File: src/rtl/spi_pkg.sv
// Shared types and constants for the SPI master.
// Latency: n/a (types only).
// Backpressure: n/a (types only).
package spi_pkg;
  localparam int WORD_W    = 8;
  localparam int MAX_WORDS = 4;

  typedef enum logic [2:0] {IDLE, SETUP, SHIFT, GAP, END} spi_state_t;
endpackage

File: src/rtl/spi_sclk_gen.sv
// Half-period timer for the SPI master: produces a registered SCLK and rise/fall strobes.
// Latency: tick every HALF_PERIOD clk cycles while en is high; SCLK toggles on that same edge.
// Backpressure: none; the counter restarts from zero whenever en is low.
// Ports: clk, rst_n; en (timer running), toggle_en (let SCLK toggle on ticks);
//        sclk (registered SPI clock), tick (half-period boundary), rise/fall (SCLK edge this cycle).
module spi_sclk_gen #(
  parameter int HALF_PERIOD = 1
) (
  input  logic clk,
  input  logic rst_n,
  input  logic en,
  input  logic toggle_en,
  output logic sclk,
  output logic tick,
  output logic rise,
  output logic fall
);
  localparam int CW = (HALF_PERIOD > 1) ? $clog2(HALF_PERIOD) : 1;

  logic [CW-1:0] cnt;

  assign tick = en && (cnt == CW'(HALF_PERIOD - 1));
  // Strobes name the edge SCLK takes at the coming clk edge.
  assign rise = tick && toggle_en && !sclk;
  assign fall = tick && toggle_en && sclk;

  always_ff @(posedge clk or negedge rst_n) begin
    if (!rst_n) begin
      cnt  <= '0;
      sclk <= 1'b0;
    end else begin
      if (!en || tick) cnt <= '0;
      else             cnt <= cnt + CW'(1);
      if (tick && toggle_en) sclk <= ~sclk;
    end
  end
endmodule

File: src/rtl/spi_controller.sv
// SPI mode-0 master, MSB first, bursts of 1-4 full-duplex bytes with tied or released SS.
// Latency: SS falls 1 clk after start; each word takes 16 SCLK half-periods; done pulses at end.
// Backpressure: start is ignored while busy; config is latched at start only.
// Ports: clk, rst_n; start, data_words (words-1), tied_SS, tx_data[0:3] from the register block;
//        rx_data[0:3], busy, done back to it; MISO in, MOSI/SCLK/SS out to the slave.
module spi_controller
  import spi_pkg::*;
#(
  parameter int HALF_PERIOD = 1
) (
  input  logic              clk,
  input  logic              rst_n,
  input  logic              start,
  input  logic [1:0]        data_words,
  input  logic              tied_SS,
  input  logic [WORD_W-1:0] tx_data [0:MAX_WORDS-1],
  output logic [WORD_W-1:0] rx_data [0:MAX_WORDS-1],
  input  logic              MISO,
  output logic              MOSI,
  output logic              SCLK,
  output logic              SS,
  output logic              busy,
  output logic              done
);
  localparam int BW = $clog2(WORD_W);

  spi_state_t        state;
  logic [WORD_W-1:0] tx_lat [0:MAX_WORDS-1];
  logic [1:0]        words_lat;
  logic              tied_lat;
  logic [1:0]        word_idx;
  logic [1:0]        next_idx;
  logic [BW-1:0]     bit_cnt;
  logic              gap_cnt;
  logic [WORD_W-1:0] tx_sh;
  // Holds the first 7 bits of a word; the 8th comes straight from MISO.
  logic [WORD_W-2:0] rx_sh;
  logic              tick, rise, fall;

  assign next_idx = word_idx + 2'd1;

  spi_sclk_gen #(.HALF_PERIOD(HALF_PERIOD)) u_sclk (
    .clk       (clk),
    .rst_n     (rst_n),
    .en        (state != IDLE),
    .toggle_en (state == SHIFT),
    .sclk      (SCLK),
    .tick      (tick),
    .rise      (rise),
    .fall      (fall)
  );

  always_ff @(posedge clk or negedge rst_n) begin
    if (!rst_n) begin
      state     <= IDLE;
      SS        <= 1'b1;
      MOSI      <= 1'b0;
      busy      <= 1'b0;
      done      <= 1'b0;
      words_lat <= '0;
      tied_lat  <= 1'b0;
      word_idx  <= '0;
      bit_cnt   <= '0;
      gap_cnt   <= 1'b0;
      tx_sh     <= '0;
      rx_sh     <= '0;
      for (int i = 0; i < MAX_WORDS; i++) begin
        rx_data[i] <= '0;
        tx_lat[i]  <= '0;
      end
    end else begin
      done <= 1'b0;
      case (state)
        IDLE: begin
          if (start) begin
            for (int i = 0; i < MAX_WORDS; i++) tx_lat[i] <= tx_data[i];
            words_lat <= data_words;
            tied_lat  <= tied_SS;
            word_idx  <= '0;
            bit_cnt   <= '0;
            tx_sh     <= tx_data[0];
            MOSI      <= tx_data[0][WORD_W-1];
            SS        <= 1'b0;
            busy      <= 1'b1;
            state     <= SETUP;
          end
        end
        SETUP: begin
          if (tick) state <= SHIFT;
        end
        SHIFT: begin
          if (rise) begin
            rx_sh <= {rx_sh[WORD_W-3:0], MISO};
            if (bit_cnt == BW'(WORD_W - 1)) rx_data[word_idx] <= {rx_sh, MISO};
          end
          if (fall) begin
            if (bit_cnt != BW'(WORD_W - 1)) begin
              bit_cnt <= bit_cnt + BW'(1);
              tx_sh   <= tx_sh << 1;
              MOSI    <= tx_sh[WORD_W-2];
            end else begin
              // Word boundary: SCLK is low again after this edge.
              bit_cnt <= '0;
              if (word_idx == words_lat) begin
                state <= END;
              end else begin
                word_idx <= next_idx;
                tx_sh    <= tx_lat[next_idx];
                if (tied_lat) begin
                  MOSI <= tx_lat[next_idx][WORD_W-1];
                end else begin
                  SS      <= 1'b1;
                  gap_cnt <= 1'b0;
                  state   <= GAP;
                end
              end
            end
          end
        end
        GAP: begin
          // SS stays high for two half-periods before reselecting the slave.
          if (tick) begin
            if (gap_cnt) begin
              SS    <= 1'b0;
              MOSI  <= tx_sh[WORD_W-1];
              state <= SETUP;
            end else begin
              gap_cnt <= 1'b1;
            end
          end
        end
        END: begin
          if (tick) begin
            SS    <= 1'b1;
            done  <= 1'b1;
            busy  <= 1'b0;
            state <= IDLE;
          end
        end
        default: state <= IDLE;
      endcase
    end
  end
endmodule

File: config.mk
export PLATFORM = asap7
export DESIGN_NAME = spi_controller
export DESIGN_NICKNAME = d
export VERILOG_FILES = /design/src/rtl/spi_pkg.sv /design/src/rtl/spi_sclk_gen.sv /design/src/rtl/spi_controller.sv
export SDC_FILE = /design/constraint.sdc
export NUM_CORES = 1
export LEC_CHECK = 0
export BUFFER_PORTS_ARGS = -buffer_cell BUFx2_ASAP7_75t_R
export CAP_MARGIN = 0
export CORE_UTILIZATION = 53
export CORNER = BC
export CTS_CLUSTER_DIAMETER = 50
export DETAILED_ROUTE_END_ITERATION = 6
export GPL_TIMING_DRIVEN = 0
export PLACE_DENSITY = 0.79
export REMOVE_ABC_BUFFERS = 1
export SYNTH_ARGS = -nofsm -noshare
export SYNTH_HDL_FRONTEND = slang
export SYNTH_SLANG_ARGS = --single-unit
File: constraint.sdc
# times in ps, capacitances in fF
create_clock -name clk -period 205 [get_ports clk]
set_input_delay 10.25 -clock clk [delete_from_list [all_inputs] [get_ports clk]]
set_output_delay 10.25 -clock clk [all_outputs]
set_load 0.5 [all_outputs]
* Word level (Yosys, flattened, before mapping) *
Cells that the tools add are included.

word-level totals
  bits in registers = 97

operators by class
  reduce and logical (&&, ||, !) cells = 26
  eq/ne operators = 19
  magnitude comparators = 3
  $add $sub $neg = 3
  bitwise gates (word level) = 4
  multiplexer cells = 58

operators by type and width
  operator            number
  $mux 8              7
  $mux 3              12
  $bwmux 32           1
  $mux 1              24
  $bmux 8 s2          1
  $demux 8 s2         1
  $pmux 8 s2          1
  $pmux 3 s5          1
  $ne 2x2->1 const B  6
  $ne 3x3->1 const B  4
  $reduce_and 3->1    3
  $reduce_and 9->1    1
  $mux 2              4
  $reduce_and 8->1    1
  $reduce_and 7->1    1
  $eq 3x2->1 const B  2
  $eq 3x3->1 const B  2
  $ge 3x3->1 const B  2
  $ne 2x1->1 const B  3
  $not 2->3           2
  $pmux 3 s2          1
  $reduce_and 6->1    1
  $reduce_bool 2->1   3
  $reduce_bool 3->1   2
  19 further kinds    27

* Logic depth before layout (Yosys ltp) *
Gate-level depths: netlist of run 1.

  depth in word-level cells = 10
  depth in mapped cells = 9
  mapped depth without buffers = 5

* Hierarchy *
A second synthesis of run 1 with hierarchy kept.

unflattened totals
  cells, all modules = 510
  area total of the unflattened synthesis = 73.367 µm²

by module, submodules not included
  module          sequential area each (µm²)  times used  area each (µm²)  cells an instance
  spi_controller  36.013                      1           72.317           502
  spi_sclk_gen    0.379                       1           1.050            8

* Worst setup path after synthesis of run 1 *
OpenSTA, ideal clock, no wires.

  kind = reg2reg
  from = register state[2]
  to = register rx_data[10] (netlist name)
  setup slack = -2.2 ps
  library setup time = 14.6 ps
  arrival = 192.5 ps
  period minus slack after synthesis = 207.2 ps
  data required time = 190.4 ps
  cell stages (with the launch flop) = 9
  cells stage by stage = DFFASRHQNx1 > BUFx3 > AND2x4 > AND3x1 > BUFx3 > AND4x1 > BUFx3 > BUFx6f > OA21x2

on the way
  longest elaborated chain between the ends = 5
  elaborated cells between the ends (all ways) = 6
  those cells by class = eq/ne: 1; reduce/logical: 5

RTL lines
  item                                   RTL line              RTL
  start, declared                        spi_controller.sv:27  spi_state_t state;
  start signal, assigned                 spi_controller.sv:55  state <= IDLE;
  start signal, assigned                 spi_controller.sv:85  state <= SETUP;
  start signal, assigned                 spi_controller.sv:89  if (tick) state <= SHIFT;
  $reduce_bool 3->1                      spi_controller.sv:45  .en (state != IDLE),
  $logic_and 1x1->1                      spi_sclk_gen.sv:22    assign tick = en && (cnt == CW'(HALF_PERIOD - 1));
  $logic_and 1x1->1 (2 in a row)         spi_sclk_gen.sv:24    assign rise = tick && toggle_en && !sclk;
  $reduce_and 3->1 (no source line) (*)  n/a
  end signal, assigned by index          spi_controller.sv:94  if (bit_cnt == BW'(WORD_W - 1)) rx_data[word_idx] <= {rx_sh, MISO};
  end, declared                          spi_controller.sv:17  output logic [WORD_W-1:0] rx_data [0:MAX_WORDS-1],

Every way passes the cells marked *; elsewhere a longest branch is shown, timed or not.
A chain may end at the register's enable or synchronous reset.

* Final worst setup path of run 1 *
  from = register state[0]
  to = register tx_sh[6]

on the way
  longest elaborated chain between the ends = 6
  elaborated cells between the ends (all ways) = 12
  those cells by class = eq/ne: 4; mux: 1; reduce/logical: 7

RTL lines
  item                               RTL line               RTL
  $reduce_bool 3->1                  spi_controller.sv:45
  $logic_and 1x1->1                  spi_sclk_gen.sv:22
  $logic_and 1x1->1 (2 in a row)     spi_sclk_gen.sv:25     assign fall = tick && toggle_en && sclk;
  $ne 2x2->1 (no source line)        n/a
  $reduce_and 4->1 (no source line)  n/a
  end signal, assigned               spi_controller.sv:81   tx_sh <= tx_data[0];
  end signal, assigned               spi_controller.sv:99   tx_sh <= tx_sh << 1;
  end signal, assigned               spi_controller.sv:108  tx_sh <= tx_lat[next_idx];
  end, declared                      spi_controller.sv:35   logic [WORD_W-1:0] tx_sh;

Several ways; a longest one is shown, not always the timed one.

==> flow_summary.toml, run 1 <==
[finish]
nets = 823
fillers = 618
drive_gt1_share_pct = 44.5
area.sequential_um2 = 36.4
antenna_cells = 0
multi_input_comb_area_um2 = 29.3
syn2layout_area_growth_pct = 31.7

[yosys]
synthFlopType = "DFFASRHQNx1_ASAP7_75t_R"
synth.top_cell.area_share_pct = 50.5
synth_seq_area_share_pct = 50.5
yosysWarnings = 1
async_flop_share_pct = 100
syn_avg_cell_area_um2 = 0.144
post-synth-top-area-cell = "DFFASRHQNx1_ASAP7_75t_R"
post_synth_main_area_contributors = "DFFASRHQNx1_ASAP7_75t_R, NAND2x1_ASAP7_75t_R, AO21x1_ASAP7_75t_R, OA21x2_ASAP7_75t_R, INVx1_ASAP7_75t_R"
syn-instance-count = 500
synth.ff_latch_count = 96
syn_area_um2 = 72.1
yosys.cell_types.count = 36

[clock_network]
clock_transition_at_path_regs_ps = 21
clk-insertion-delay-late_ps = 50
htree_num_levels = 3
cts_buffers = 9
cts_tree = "built"
cts-root-buf = "BUFx4_ASAP7_75t_R"
cts_sinks = 96
max-clock-path-buffers = 2

[power]
power_leakage_nw = 57.4
p_per_cell_area_nw_per_um2 = 10900
ir_drop_mv = 4.98
power.total_mw = 1.03

[detailed_routing]
dr_wl_m3_um = 854
vias_per_cell = 6.41
wl_m4_um = 205
via_count = 5593
detail_route.wirelength_mm = 1.58
dr.first_iter.drc_count = 104
post_detailed_route_wirelength_per_cell_um = 1.81
drt_first_pass_iters = 4
routedLengthm2_um = 484
drc = 0
route.antenna.remaining_nets = 0

[worst_setup_path]
worst-path-buf-inv = 1
worstRegToRegCells = 6
worstSetupStartpoint = "state[0]$_DFFE_PN0P_"
endpoint_kind = "register"
crit_chain = "AND2x4, AND2x4, AO32x2, BUFx3, NAND2x1, OA21x2"
worstSetupPathDepth = 6
critPathArrivalTime_ps = 238
critPathSlowestCell = "DFFASRHQNx1_ASAP7_75t_R"
cp_slowest_stage_delay_ps = 59
cp_max_fo = 18
launching_point_of_the_worst_reg2reg_path = "state[0]$_DFFE_PN0P_"
setup.worst_path.end = "tx_sh[6]$_DFFE_PN0P_"
setup.worst_path.class = "reg -> reg"
worst_r2r_endpoint = "tx_sh[6]$_DFFE_PN0P_"
worst_case_register_to_register_setup_slack_ps = 4
worst_setup_path_start_kind = "register"
cp_top_family = "flip-flops"
critPathMostFrequentCell = "AND2x4_ASAP7_75t_R"
critPathRequiredTime_ps = 242

[min_path]
timing.hold.worst.class = "in -> async"

[timing]
finalSetupViolCount = 0
finalWorstPathRequiredPeriod_ps = 201
clock-skew-final_ps = 3.81
min_period_over_period_pct = 98.2
timing_hold_violations_final = 0
relSlewSlack_pct = 79.2
number_of_slew_limit_violations_in_the_final_report = 0
timing.hold.ws_ps = 2.18
worst_pin_slew_ps = 66.6
max_freq_mhz = 4970
final_critical_path_setup_slack_ps = 3.69

[floorplanning]
core-area_um2 = 132
num_io_pins = 76
die-area_um2 = 187
die_x_um = 13.7
rows = 42
start_util_pct = 54.8
chipHeight_um = 13.7

[global_routing]
overflow_left_after_global_routing = 0
grt_pass1_vias = 5310
global_route.usage.total_pct = 10.7
grt_first_pass_wirelength_mm = 2.50
pin_count_of_the_biggest_net_entering_global_routing = 42

[place]
io_buffers = 75
post-place-ws_ps = -125
globalplace.congestion = 0.533
dp_hpwl_um = 948

[outcome]
status = "finished clean"

[flow_run]
maxCapViolations = 0
==> power by group <==
part,switching [mW],internal [mW]
Sequential,0.00937,0.500
Clock,0.254,0.156
Combinational,0.0541,0.0569
Total,0.317,0.713
==> Yosys cell counts, types with 2 or more instances <==
cell,n
AND2x2_ASAP7_75t_R,32
AND3x1_ASAP7_75t_R,12
AND4x1_ASAP7_75t_R,6
AO21x1_ASAP7_75t_R,51
AO221x1_ASAP7_75t_R,2
AO32x1_ASAP7_75t_R,5
AOI21x1_ASAP7_75t_R,16
BUFx2_ASAP7_75t_R,23
BUFx3_ASAP7_75t_R,9
BUFx6f_ASAP7_75t_R,7
DFFASRHQNx1_ASAP7_75t_R,96
INVx1_ASAP7_75t_R,71
NAND2x1_ASAP7_75t_R,52
NOR2x1_ASAP7_75t_R,21
OA211x2_ASAP7_75t_R,22
OA21x2_ASAP7_75t_R,33
OAI21x1_ASAP7_75t_R,5
OR2x2_ASAP7_75t_R,4
OR3x1_ASAP7_75t_R,11
OR3x4_ASAP7_75t_R,2
OR5x1_ASAP7_75t_R,3
XNOR2x2_ASAP7_75t_R,3
==> area by class of cell <==
cell class,instances,share of cell area (%)
tie cells,96,4.42
well taps,84,2.58
multi-input cells,293,30.9
flip-flops and latches,96,38.3
clock inverters,6,0.522
repair buffers,217,18.8
clock buffers,10,1.21
inverters,71,3.29
==> flip-flops by register name (all words and copies together) (netlist names), 2 cells and up <==
name	count
words_lat	2
rx_sh	7
bit_cnt	3
state	3
word_idx	2
tx_lat	32
tx_sh	8
rx_data	32
==> cells by family (layout without fill, tap and decap cells) <==
| group | Yosys count | in the layout | synth area share (%) |
|---|---|---|---|
| compound gates | 139 | 139 | 20.0 |
| xor+xnor | 3 | 3 | 0.667 |
| fa+ha+maj | 1 | 1 | 0.182 |
| buf+inv | 111 | 304 | 9.50 |
| flops | 96 | 96 | 50.5 |
| other cells | 1 | 96 | 0.0607 |
| simple gates | 149 | 150 | 19.1 |
==> placed cells by master, fill, tap and decap left out, drive strengths merged, types with 21 or more instances in the layout <==
cell type	count
BUF	227
DFFASRHQN	96
TIEHI	96
INV	77
NAND2	53
AO21	52
OA21	33
AND2	33
OA211	22
NOR2	21
==> metrics by stage <==
step / std cells / TNS (ps) / util [%] / area (µm²)
final: 873 / 0 / 72.1 / 95.0
after CTS: 861 / 0 / 71.2 / 93.7
after global routing: 873 / -3.74 / 72.1 / 95.0
after floorplan: 555 / -4190 / - / 72.5
after global placement: 714 / -6525 / 61.1 / 80.4
after detailed placement: 719 / -3710 / 62.1 / 81.7
==> layer usage <==
layer	vias to the layer above	global-route usage, %
M7	-	0
M6	0	0
M5	2	3.14
M4	48	2.94
M3	424	23.6
M2	3024	22.3
M1	2095	-
==> worst min-delay path by stage <==
stage,cells past startpoint,end
2_1_floorplan,0,SS$_DFFE_PN1P_
5_1_grt,5,rx_data[19]$_DFFE_PN0P_
6_report,5,rx_data[19]$_DFFE_PN0P_
4_1_cts,4,rx_data[16]$_DFFE_PN0P_
3_5_place_dp,1,rx_data[20]$_DFFE_PN0P_
3_3_place_gp,2,tx_lat[0]$_DFFE_PN0P_
==> worst register-to-register path, stage by stage, from the launching register on <==
cell,delay (ps)
DFFASRHQNx1_ASAP7_75t_R,59
AND2x4_ASAP7_75t_R,26
AND2x4_ASAP7_75t_R,21
AO32x2_ASAP7_75t_R,38
BUFx3_ASAP7_75t_R,20
NAND2x1_ASAP7_75t_R,9
OA21x2_ASAP7_75t_R,17
==> timing repair <==
item | CTS | global route
hold buffers | 95 | 4
endpoints found under the hold margin | 67 | 5
pin swaps | 5 | 8
setup buffers | 30 | 7
setup endpoints to repair | 49 | 21
cloned | 1 | 1
gates resized for setup | 12 | 6
Power figures use the tool's default switching activity.
==> run 2, diff against run 1 <==
--- a/config.mk
+++ b/config.mk
@@ -12,6 +12,7 @@
 export CTS_CLUSTER_DIAMETER = 50
 export DETAILED_ROUTE_END_ITERATION = 6
 export GPL_TIMING_DRIVEN = 0
+export MAX_ROUTING_LAYER = M5
 export PLACE_DENSITY = 0.79
 export REMOVE_ABC_BUFFERS = 1
 export SYNTH_ARGS = -nofsm -noshare
==> run 2 against run 1 <==
Wire length down 0.19%; via count is 0.27% lower; clock skew increased by 0.34 ps; worst setup slack got worse by 0.16 ps; design area hardly changed; die area is the same; first-iteration DRC count increased by 44%; core utilization hardly changed; register-to-register slack hardly changed; critical path type unchanged; critical endpoint is now rx_data[9]$_DFFE_PN0P_; largest power group unchanged.
==> flow_summary.toml, run 2 (synthesis results as in run 1) <==
[clock_network]
max-clock-path-buffers = 2
cts_buffers = 9
cts_sinks = 96
cts_tree = "built"
clock_transition_at_path_regs_ps = 23
htree_num_levels = 3
cts-root-buf = "BUFx4_ASAP7_75t_R"
clk-insertion-delay-late_ps = 50

[min_path]
worstHoldPathCells = 4
timing.hold.worst.class = "in -> reg"

[place]
dp_hpwl_um = 948
globalplace.congestion = 0.560
post-place-cells = 719
post-place-ws_ps = -125
post_dp_cell_area_um2 = 81.7
io_buffers = 75

[worst_setup_path]
critPathRequiredTime_ps = 241
setup.worst_path.class = "reg -> reg"
endpoint_kind = "register"
worstRegToRegCells = 5
cp_max_fo = 14
worst_setup_path_start_kind = "register"
critPathArrivalTime_ps = 238

[finish]
drive_gt1_share_pct = 44.6
fin_util_pct = 72.1
fillers = 610
syn2layout_area_growth_pct = 31.7
layout_common_cells = "BUFx2_ASAP7_75t_R, DFFASRHQNx1_ASAP7_75t_R, TIEHIx1_ASAP7_75t_R, INVx1_ASAP7_75t_R, AO21x1_ASAP7_75t_R"
nets = 823
final_cells = 873
mostFrequentLayoutCell = "BUFx2_ASAP7_75t_R"
antenna_cells = 0
postLayoutCellArea_um2 = 95.0
registers_with_the_most_flip_flops = "rx_data x32, tx_lat x32, tx_sh x8"

[global_routing]
pin_count_of_the_biggest_net_entering_global_routing = 42
grt_first_pass_wirelength_mm = 2.50
grt_pass1_vias = 5314
overflow_left_after_global_routing = 0
global_route.usage.total_pct = 13.9

[floorplanning]
rows = 42
chipHeight_um = 13.7
core-area_um2 = 132
start_util_pct = 54.8
die_x_um = 13.7
num_io_pins = 76
die-area_um2 = 187

[timing]
finalWorstPathRequiredPeriod_ps = 201
max_freq_mhz = 4960
finalSetupViolCount = 0
timing.hold.ws_ps = 0.482
grt_setup_unrepaired = "no"
worst_pin_slew_ps = 67.2
timing_hold_violations_final = 0
relSlewSlack_pct = 79.0
final_critical_path_setup_slack_ps = 3.53
clock-skew-final_ps = 4.15
min_period_over_period_pct = 98.3
number_of_slew_limit_violations_in_the_final_report = 0

[power]
p_per_cell_area_nw_per_um2 = 10800
ir_drop_mv = 4.96
power_leakage_nw = 57.5

[detailed_routing]
post_detailed_route_wirelength_per_cell_um = 1.81
drt_first_pass_iters = 4
via_count = 5578
drc = 0
route.antenna.remaining_nets = 0
detail_route.wirelength_mm = 1.58
vias_per_cell = 6.39
dr.first_iter.drc_count = 150

[outcome]
status = "finished clean"

[flow_run]
maxCapViolations = 0
-- run 2: cell type report --
cell class / instances / area, µm² / share of cell area [%]
flip-flops and latches: 96 / 36.4 / 38.3
multi-input cells: 293 / 29.4 / 30.9
inverters: 71 / 3.12 / 3.28
clock buffers: 10 / 1.15 / 1.21
clock inverters: 6 / 0.496 / 0.522
well taps: 84 / 2.45 / 2.58
tie cells: 96 / 4.20 / 4.42
repair buffers: 217 / 17.8 / 18.7
-- run 2: path summary, 6_finish.rpt --
kind / start / to / slack (ps)
setup reg to reg: state[2]$_DFFE_PN0P_ / rx_data[9]$_DFFE_PN0P_ / 4
hold / removal: start / tx_lat[27]$_DFFE_PN0P_ / 0.5
max in group asynchronous: rst_n / SS$_DFFE_PN1P_ / 149
setup / recovery: state[2]$_DFFE_PN0P_ / rx_data[9]$_DFFE_PN0P_ / 4
hold reg to reg: busy$_DFFE_PN0P_ / busy$_DFFE_PN0P_ / 39
min in group asynchronous: rst_n / rx_data[19]$_DFFE_PN0P_ / 3
-- run 2: report_power, final --
| group | switching (mW) | internal [mW] |
|---|---|---|
| sequential | 0.00941 | 0.500 |
| clock | 0.254 | 0.156 |
| combinational | 0.0540 | 0.0566 |
-- run 2: per-stage QoR --
step	power, mW	setup TNS, ps
after global routing	1.06	0
final	1.03	0
after floorplan	0.553	-4190
after global placement	0.596	-6530
after CTS	1.03	0
after detailed placement	0.600	-3713
-- run 2: what timing repair did --
item / in CTS / in global routing
setup buffers: 30 / 8
hold endpoints to repair: 67 / 4
cloned: 1 / 1
pin swaps: 5 / 7
hold buffers: 95 / 3
gates resized for setup: 12 / 7
setup endpoints to repair: 49 / 21
-- run 2: metal layers --
layer | track usage (%) | share of wire [%] | wire length, µm | vias up
M2 | 22.7 | 33 | 514 | 3040
M7 | - | 0 | 0 | -
M6 | - | 0 | 0 | 0
M3 | 23.5 | 53 | 838 | 396
M1 | - | - | - | 2095
M4 | 2.50 | 12 | 183 | 47
M5 | 3.27 | 2.7 | 43 | 0
-- run 2: worst max-delay path: stages, from the launching register on --
cell and delay, ps:
DFFASRHQNx1_ASAP7_75t_R 58, AND2x4_ASAP7_75t_R 23, AND3x2_ASAP7_75t_R 33, AND4x2_ASAP7_75t_R 31, BUFx6f_ASAP7_75t_R 18, OA21x2_ASAP7_75t_R 19
==> run 3, diff against run 2 <==
==> constraint.sdc (replaced) <==
# times in ps, capacitances in fF
create_clock -name clk -period 180 [get_ports clk]
set_input_delay 9 -clock clk [delete_from_list [all_inputs] [get_ports clk]]
set_output_delay 9 -clock clk [all_outputs]
set_load 0.5 [all_outputs]
==> run 3 against run 2 <==
The run now ends with setup timing unresolved; sequential cell count unchanged; non-clock buffer count increased by 29; fmax rose by 1.6%; sequential power rose by 14%; hold slack improved by 1.8 ps; clock skew decreased by 0.19 ps; register-to-register slack lost 22 ps; die area stayed put; worst setup slack lost 22 ps; global-route usage grew 1.3 points; critical path depth is 2 higher; critical endpoint is now tx_sh[3]$_DFFE_PN0P_; highest routed layer unchanged.
==> flow_summary.toml, run 3 (synthesis results as in run 1) <==
[place]
io_buffers = 75
globalplace.congestion = 0.560
dp_hpwl_um = 948
post_dp_cell_area_um2 = 81.7
post-place-cells = 719

[power]
power_leakage_nw = 66.3
ir_drop_mv = 5.65
comb_power_share_pct = 11.3
sequentialPowerShare_pct = 49.0
switching_power_mw = 0.368
p_per_cell_area_nw_per_um2 = 11700
internal_power_mw = 0.817
power.switching_fraction_pct = 31.1
clockPowerShare_pct = 39.7

[clock_network]
max-clock-path-buffers = 2
cts-root-buf = "BUFx4_ASAP7_75t_R"
cts_tree = "built"
clk-insertion-delay-late_ps = 50
cts_buffers = 9
clock_transition_at_path_regs_ps = 22
cts_sinks = 96
htree_num_levels = 3

[detailed_routing]
via_count = 6021
drc = 0
vias_per_cell = 6.68
post_detailed_route_wirelength_per_cell_um = 2.02
drt_first_pass_iters = 4
dr.first_iter.drc_count = 111
route.antenna.remaining_nets = 0
detail_route.wirelength_mm = 1.82

[timing]
max_freq_mhz = 5050
min_period_over_period_pct = 110
clock-skew-final_ps = 3.96
finalSetupViolCount = 69
finalWorstPathRequiredPeriod_ps = 198
relSlewSlack_pct = 77.3
timing_hold_violations_final = 0
timing.hold.ws_ps = 2.25
grt_setup_unrepaired = "yes"
number_of_slew_limit_violations_in_the_final_report = 0
worst_pin_slew_ps = 72.5
final_critical_path_setup_slack_ps = -18.2

[finish]
fillers = 546
nets = 852
drive_gt1_share_pct = 48.5
postLayoutCellArea_um2 = 101
layout_common_cells = "BUFx2_ASAP7_75t_R, DFFASRHQNx1_ASAP7_75t_R, TIEHIx1_ASAP7_75t_R, INVx1_ASAP7_75t_R, AO21x1_ASAP7_75t_R"
registers_with_the_most_flip_flops = "rx_data x32, tx_lat x32, tx_sh x8"
final_cells = 902
mostFrequentLayoutCell = "BUFx2_ASAP7_75t_R"
syn2layout_area_growth_pct = 39.9
antenna_cells = 0

[worst_setup_path]
critPathRequiredTime_ps = 227
worst_case_register_to_register_setup_slack_ps = -18
worstRegToRegCells = 7
launching_point_of_the_worst_reg2reg_path = "word_idx[0]$_DFFE_PN0P_"
endpoint_kind = "register"
crit_chain = "BUFx4f, BUFx6f, NAND2x1, OA211x2, OR3x1, OA211x2, OA21x2"
critPathArrivalTime_ps = 245
critPathSlowestCell = "DFFASRHQNx1_ASAP7_75t_R"
cp_max_fo = 19
setup.worst_path.class = "reg -> reg"
cp_slowest_stage_delay_ps = 47
critPathMostFrequentCell = "OA211x2_ASAP7_75t_R"
worst_setup_path_start_kind = "register"
worst_r2r_endpoint = "tx_sh[3]$_DFFE_PN0P_"

[min_path]
timing.hold.worst.class = "in -> reg"
timing.hold.worst_endpoint = "tx_sh[0]$_DFFE_PN0P_"
worstHoldPathCells = 4
hp-start = "tx_data[24]"

[floorplanning]
num_io_pins = 76
chipHeight_um = 13.7
die_x_um = 13.7
start_util_pct = 54.8
rows = 42
die-area_um2 = 187
core-area_um2 = 132

[outcome]
status = "complete, but fails checks"
violations_in_the_final_reports = "setup timing"

[flow_run]
maxCapViolations = 0

[global_routing]
grt_pass1_vias = 5682
overflow_left_after_global_routing = 0
grt_first_pass_wirelength_mm = 2.71
global_route.usage.total_pct = 15.2
pin_count_of_the_biggest_net_entering_global_routing = 42
==> run 3: cell types whose count changed in the layout (fill, tap and decap cells not counted), moves of 2 or more <==
cell,delta
BUFx6f_ASAP7_75t_R,+15
NOR2x1_ASAP7_75t_R,-13
NOR2x2_ASAP7_75t_R,+13
AND2x2_ASAP7_75t_R,-10
AND2x4_ASAP7_75t_R,+10
BUFx3_ASAP7_75t_R,+5
BUFx4f_ASAP7_75t_R,+5
BUFx12f_ASAP7_75t_R,+4
INVx3_ASAP7_75t_R,+2
NAND2x1_ASAP7_75t_R,-2
NAND2x2_ASAP7_75t_R,+2
==> run 3: layout make-up <==
class | instances | area, µm² | share of cell area (%)
inverters | 71 | 3.16 | 3.14
flip-flops and latches | 96 | 36.4 | 36.1
multi-input cells | 293 | 30.9 | 30.7
well taps | 84 | 2.45 | 2.43
clock inverters | 6 | 0.496 | 0.491
repair buffers | 246 | 22.1 | 21.9
clock buffers | 10 | 1.15 | 1.14
tie cells | 96 | 4.20 | 4.16
==> run 3: worst max path at each step <==
| stage | start | to | slack, ps | depth (start not counted) |
|---|---|---|---|---|
| after floorplan | word_idx[0]$_DFFE_PN0P_ | tx_sh[0]$_DFFE_PN0P_ | -118 | 5 |
| after global placement | word_idx[0]$_DFFE_PN0P_ | tx_sh[0]$_DFFE_PN0P_ | -148 | 5 |
| after detailed placement | word_idx[0]$_DFFE_PN0P_ | tx_sh[0]$_DFFE_PN0P_ | -150 | 5 |
| after CTS | word_idx[0]$_DFFE_PN0P_ | tx_sh[0]$_DFFE_PN0P_ | -12 | 7 |
| after global routing | word_idx[0]$_DFFE_PN0P_ | tx_sh[2]$_DFFE_PN0P_ | -20 | 7 |
| final | word_idx[0]$_DFFE_PN0P_ | tx_sh[3]$_DFFE_PN0P_ | -18 | 7 |
==> run 3: power by group through the flow <==
stage / sequential, mW / clock, mW / combinational [mW]
3_3_place_gp: 0.601 / 0 / 0.0774
5_1_grt: 0.581 / 0.494 / 0.141
3_5_place_dp: 0.599 / 0 / 0.0845
6_report: 0.581 / 0.470 / 0.134
2_1_floorplan: 0.597 / 0 / 0.0330
4_1_cts: 0.580 / 0.469 / 0.129
==> run 3: what timing repair did <==
item / CTS / global route
setup endpoints to repair: 94 / 78
setup buffers: 56 / 3
cloned: 7 / 4
pin swaps: 22 / 13
endpoints found under the hold margin: 68 / 1
hold buffers: 97 / 1
gates resized for setup: 42 / 46
==> run 3: per-layer routing <==
layer	up-vias	wire [µm]	global-route usage [%]
M7	-	0	-
M4	58	215	2.74
M2	3288	545	24.1
M6	0	0	-
M1	2152	-	-
M5	0	54	3.59
M3	523	1010	26.3
==> run 3: critical path: cells and delay by family (launching register included) <==
kind,cells,cell delay [ps]
flip-flops,1,47
buffers and inverters,2,43
AND/OR/NAND/NOR,2,29
AO/OA/AOI/OAI,3,70
==> run 3: through the flow <==
stage          power, mW  util (%)  setup TNS [ps]  setup WS [ps]
3_5_place_dp       0.683      62.1           -5418           -150
5_1_grt             1.22      76.6            -707          -20.4
6_report            1.19      76.6            -450          -18.2
4_1_cts             1.18      74.4            -175          -12.2
2_1_floorplan      0.630         -           -6272           -118
3_3_place_gp       0.678      61.1           -8679           -148
